--- config.mk ---
export PLATFORM = ihp-sg13g2
export DESIGN_NAME = unified_mem
export DESIGN_NICKNAME = d
export VERILOG_FILES = /design/src/rtl/unified_mem.sv
export SDC_FILE = /design/constraint.sdc
export NUM_CORES = 2
export LEC_CHECK = 0
export ABC_AREA = 1
export BUFFER_PORTS_ARGS = -buffer_cell sg13g2_buf_2
export CAP_MARGIN = 20
export CORE_MARGIN = 18
export CORE_UTILIZATION = 40
export DETAILED_ROUTE_END_ITERATION = 12
export PLACE_DENSITY_LB_ADDON = 0.15
export SETUP_SLACK_MARGIN = 0.3
export SYNTH_ARGS = -nofsm -noshare
export SYNTH_HDL_FRONTEND = slang
export SYNTH_SLANG_ARGS = --single-unit
--- constraint.sdc ---
create_clock -name clk -period 1.75 [get_ports clk]
set_clock_uncertainty 0.05 [all_clocks]
set_input_delay 0.0875 -clock clk [delete_from_list [all_inputs] [get_ports clk]]
set_output_delay 0.0875 -clock clk [all_outputs]
set_load 0.01 [all_outputs]
--- src/rtl/unified_mem.sv ---
// Unified byte-addressed memory for the SimpleCPU core: one registered load/store
// port, one registered big-endian multi-byte fetch port, optional zero-fill after reset.
module unified_mem #(
    parameter int DATA_W         = 8,
    parameter int ADDR_W         = 8,
    parameter int INS_BYTES      = 2,
    parameter bit CLEAR_ON_RESET = 1'b1
) (
    input  logic                        clk,
    input  logic                        rst_n,
    output logic                        busy,
    input  logic                        d_req,
    input  logic                        d_we,
    input  logic [ADDR_W-1:0]           d_addr,
    input  logic [DATA_W-1:0]           d_din,
    output logic [DATA_W-1:0]           d_dout,
    output logic                        d_ack,
    input  logic                        i_req,
    input  logic [ADDR_W-1:0]           i_addr,
    output logic [DATA_W*INS_BYTES-1:0] i_ins,
    output logic                        i_valid
);
    // state   | meaning
    // S_CLEAR | zero-filling mem[clr_cnt], one location per cycle; requests dropped
    // S_IDLE  | servicing data and fetch requests

    localparam int DEPTH = 1 << ADDR_W;
    localparam int INS_W = DATA_W * INS_BYTES;
    localparam logic [ADDR_W-1:0] LAST_ADDR = ADDR_W'(DEPTH - 1);

    typedef enum logic {
        S_IDLE  = 1'b0,
        S_CLEAR = 1'b1
    } state_t;

    state_t            state, state_nx;
    logic [ADDR_W-1:0] clr_cnt, clr_cnt_nx;
    logic              clr_we;
    logic              d_go, i_go;
    logic [DATA_W-1:0] mem [DEPTH];
    logic [INS_W-1:0]  fetch_word;

    always_ff @(posedge clk) begin
        if (!rst_n) begin
            if (CLEAR_ON_RESET) state <= S_CLEAR;
            else                state <= S_IDLE;
            clr_cnt <= '0;
        end else begin
            state   <= state_nx;
            clr_cnt <= clr_cnt_nx;
        end
    end

    always_comb begin
        state_nx   = state;
        clr_cnt_nx = clr_cnt;
        clr_we     = 1'b0;
        d_go       = 1'b0;
        i_go       = 1'b0;
        case (state)
            S_CLEAR: begin
                clr_we     = 1'b1;
                clr_cnt_nx = clr_cnt + ADDR_W'(1);
                if (clr_cnt == LAST_ADDR) state_nx = S_IDLE;
            end
            S_IDLE: begin
                d_go = d_req;
                i_go = i_req;
            end
            default: state_nx = S_IDLE;
        endcase
    end

    assign busy = (state == S_CLEAR);

    // Reset never touches the array; only the clear sequence or a data write does.
    always_ff @(posedge clk) begin
        if (rst_n) begin
            if (clr_we)
                mem[clr_cnt] <= '0;
            else if (d_go && d_we)
                mem[d_addr] <= d_din;
        end
    end

    // Big-endian gather with modulo-DEPTH wrap; reads the pre-write array contents.
    always_comb begin
        fetch_word = '0;
        for (int k = 0; k < INS_BYTES; k++)
            fetch_word[(INS_BYTES-1-k)*DATA_W +: DATA_W] = mem[i_addr + ADDR_W'(k)];
    end

    always_ff @(posedge clk) begin
        if (!rst_n) begin
            d_dout  <= '0;
            i_ins   <= '0;
            d_ack   <= 1'b0;
            i_valid <= 1'b0;
        end else begin
            d_ack   <= d_go;
            i_valid <= i_go;
            if (d_go) d_dout <= d_we ? d_din : mem[d_addr];
            if (i_go) i_ins  <= fetch_word;
        end
    end

endmodule

==> results.py <==
metrics = {
    "route": {
        "drt-pass1-iter-count": 5,
        "drt_iter0_drc": 14100,
        "ant_nets": 0,
        "vias": 157000,
        "vias_per_cell": 6.58,
        "drc": 0,
        "routed_wl_um": 931000,
        "wl_per_cell_um": 39.1,
    },
    "timing": {
        "fin_ws_ns": -0.647,
        "setup_viol": 2072,
        "hold_viol_final": 0,
        "post-route-period-util_pct": 137,
        "period_needed_ns": 2.40,
        "rsz0062_at_grt": "true",
        "finalMaxSlewViolations": 0,
        "drv_fanout": 4,
        "tightest_slew_ns": 0.502,
        "fmaxAchievable_ghz": 0.417,
        "relSlewSlack_pct": 80.0,
    },
    "synth": {
        "synth_ff_type": "dfrbpq_1",
        "synthMuxAreaShare_pct": 0,
        "netlist.top_cell.by_area": "dfrbpq_1",
        "ys_seq_area_share_pct": 38.4,
        "syn_area_um2": 266000,
        "synth_compound_area_share_pct": 18.8,
        "synthSimpleGateAreaFrac_pct": 24.5,
        "synth.top_cells.by_area": "dfrbpq_1 38%, nand2_1 10%, nand3_1 9.4%",
        "syn_avg_cell_area_um2": 13.4,
        "syn_inst": 19800,
        "synth_seq_cells": 2083,
        "synthXorXnorAreaFrac_pct": 0.0328,
        "synth_comb_area_leader": "simple AND/OR/NAND/NOR gates",
        "synth_top_area_share_pct": 38.4,
        "ys_warn_count": 1,
        "synthDistinctLibCells": 33,
    },
    "floorplan": {
        "rows": 215,
        "die_height_um": 851,
        "start_util_pct": 40.1,
        "coreArea_um2": 662000,
        "taps": 0,
        "die-area_um2": 724000,
        "dieWidth_um": 851,
        "ios": 56,
    },
    "finish": {
        "final_cell_mix": "3,384 x nand2_1, 2,762 x nand3_1, 2,730 x o21ai_1, 2,348 x buf_1, 2,083 x tiehi",
        "fillerInstances": 38800,
        "multiInputGateArea_um2": 117000,
        "layout.nets": 23800,
        "area_delta_synth_final_pct": 24.9,
        "final_common_cell": "nand2_1",
        "seqCellArea_um2": 102000,
        "stdcell_count": 23800,
        "fin_area_um2": 332000,
        "layout-drive-gt1-share_pct": 18.4,
    },
    "min_path": {
        "min_path_cells": 8,
        "min_to": "mem[1][6]",
        "hold_path_startpoint": "d_req",
        "hold_path_class": "in2reg",
    },
    "pwr": {
        "power_density_nw_per_um2": 381,
        "power_frac_comb_pct": 9.8,
        "ir_worst_vdd_uv": 30900,
        "sw_frac_of_total_pct": 19.5,
        "power_leakage_nw": 22900,
        "p_int_mw": 102,
        "power_frac_clock_pct": 39.1,
        "p_sw_mw": 24.6,
        "p_seq_share_pct": 51.1,
    },
    "placement": {
        "portBuffers": 55,
        "place.gp.congestion": 0.575,
        "hpwl_um": 743000,
        "dp.cells": 23100,
        "placed_area_um2": 303000,
    },
    "critical_path": {
        "path_common_cell": "nand3_1",
        "crit_buf_inv": 9,
        "worstPathCellList": "buf_4 -> buf_8 -> buf_2 -> buf_8 -> buf_1 -> a21oi_1 -> o21ai_1 -> nand3_1 -> nand3_1 -> buf_4 -> nand3_1 -> buf_4 -> nand3_1 -> nand3_1 -> buf_4 -> nand3_1 -> nand3_1 -> buf_4 -> a21oi_2",
        "path_max_fanout": 8,
        "r2r_cells": 14,
        "path_class": "in2reg",
        "cp-start-kind": "input port",
        "end_kind": "flop",
        "cp_top_family": "buffers and inverters",
        "reg2reg_to": "d_dout[7]",
        "worstPathArrival_ns": 2.75,
        "cp_slowest_stage_delay_ns": 0.36,
        "crit_slowest_cell": "nand3_1",
        "worstReg2RegStart": "mem[109][7]",
        "cp_data_required_time_ns": 2.10,
        "rrSetupSlack_ns": -0.58,
    },
    "cts": {
        "cts_tree": "built",
        "clock-sinks": 2083,
        "cts.clk_slew.worst_paths_ns": 0.03,
        "cts_buffers": 330,
        "cts-root-buf": "buf_16",
        "clock_latency_ns": 0.53,
        "h-tree-depth": 6,
        "clockBufferDepth": 4,
    },
    "global_route": {
        "grt_pass1_wl_um": 1270000,
        "overflow": 0,
        "track_usage_pct": 15.7,
        "grt_antenna_before_repair": 17,
        "grt_max_degree": 17,
        "grt_pass1_vias": 146000,
    },
    "run_status": {
        "status": "finished with violations",
        "violations": "fanout limit, setup timing",
    },
    "run": {
        "maxCapViolations": 0,
    },
}
## repair_timing
item / 4_1_cts / 5_1_grt
resized for setup: 427 / 362
hold buffers: 28 / 0
cloned: 0 / 0
setup buffers: 217 / 140
setup endpoints to repair: 2079 / 2080
hold endpoints to repair: 544 / 0
pin swaps: 225 / 198
## cell usage after synthesis, types with 261 or more instances
cell         n
buf_8      546
nor2_1     261
buf_2      402
a21oi_1    975
inv_1      683
buf_4      688
buf_1     2252
dfrbpq_1  2083
a22oi_1   1446
nand2_1   3837
nand3_1   2762
o21ai_1   2730
nand2b_1   352
## worst min-delay path, stage by stage
cell,delay (ns)
buf_2,0.08
nand2_2,0.04
nor3_2,0.04
buf_8,0.10
buf_1,0.14
nand2_1,0.07
buf_8,0.11
o21ai_1,0.07
## area by class of cell
class | count | share of cell area, %
tie cells | 2083 | 4.56
flip-flops and latches | 2083 | 30.8
repair buffers | 5492 | 22.9
clock inverters | 1 | 0.00219
clock buffers | 390 | 5.33
diodes | 7 | 0.0115
multi-input cells | 13100 | 35.2
inverters | 703 | 1.19
## sequential cells by signal, indices dropped and copies added (netlist names)
| register | count |
|---|---|
| busy | 1 |
| mem | 2048 |
| i_ins | 16 |
| i_valid | 1 |
| clr_cnt | 8 |
| d_ack | 1 |
| d_dout | 8 |
## how the worst max path moves through the flow
stage / startpoint / to / cells past startpoint
6_report: d_addr[2] / d_dout[7] / 19
5_1_grt: mem[250][7] / d_dout[7] / 14
4_1_cts: mem[125][7] / d_dout[7] / 14
3_5_place_dp: d_addr[2] / d_dout[7] / 19
3_3_place_gp: d_addr[2] / d_dout[7] / 19
2_1_floorplan: busy / mem[212][7] / 17
## stage by stage
stage                     util [%]  TNS [ns]  setup WS (ns)  power, mW  hold WS, ns
after floorplan                  -         0          0.162       70.6        0.158
after global placement        45.8  -1480.86          -1.53       76.6        0.229
after detailed placement      45.8  -1433.99          -1.53       76.7        0.234
after CTS                     49.4   -356.95         -0.641        126       -0.106
after global routing          50.1   -765.57         -0.783        129       0.0173
final                         50.1   -454.70         -0.647        126        0.209
## per-layer routing
layer | global-route usage, % | wire, µm | vias up
Metal1 | - | - | 73500
Metal2 | 35.2 | 410000 | 74000
Metal3 | 26.6 | 429000 | 8991
Metal4 | 1.65 | 86100 | 427
Metal5 | 0.242 | 7020 | -
## power by group through the flow
stage	logic (mW)	clock network [mW]	registers, mW
2_1_floorplan	5.56	0	65.0
3_3_place_gp	11.6	0	65.0
3_5_place_dp	11.6	0	65.0
4_1_cts	12.0	49.2	64.5
5_1_grt	13.1	51.0	64.5
6_report	12.4	49.4	64.5
## logic make-up after synthesis
family                    count (synthesis)
DFF                                    2083
buffers and inverters                  4625
AOI/OAI and AO/OA                      5189
other                                     1
xor gates and xnor gates                  6
and+or+nand+nor                        7884
Note: power is estimated with default switching activity, not from simulation.
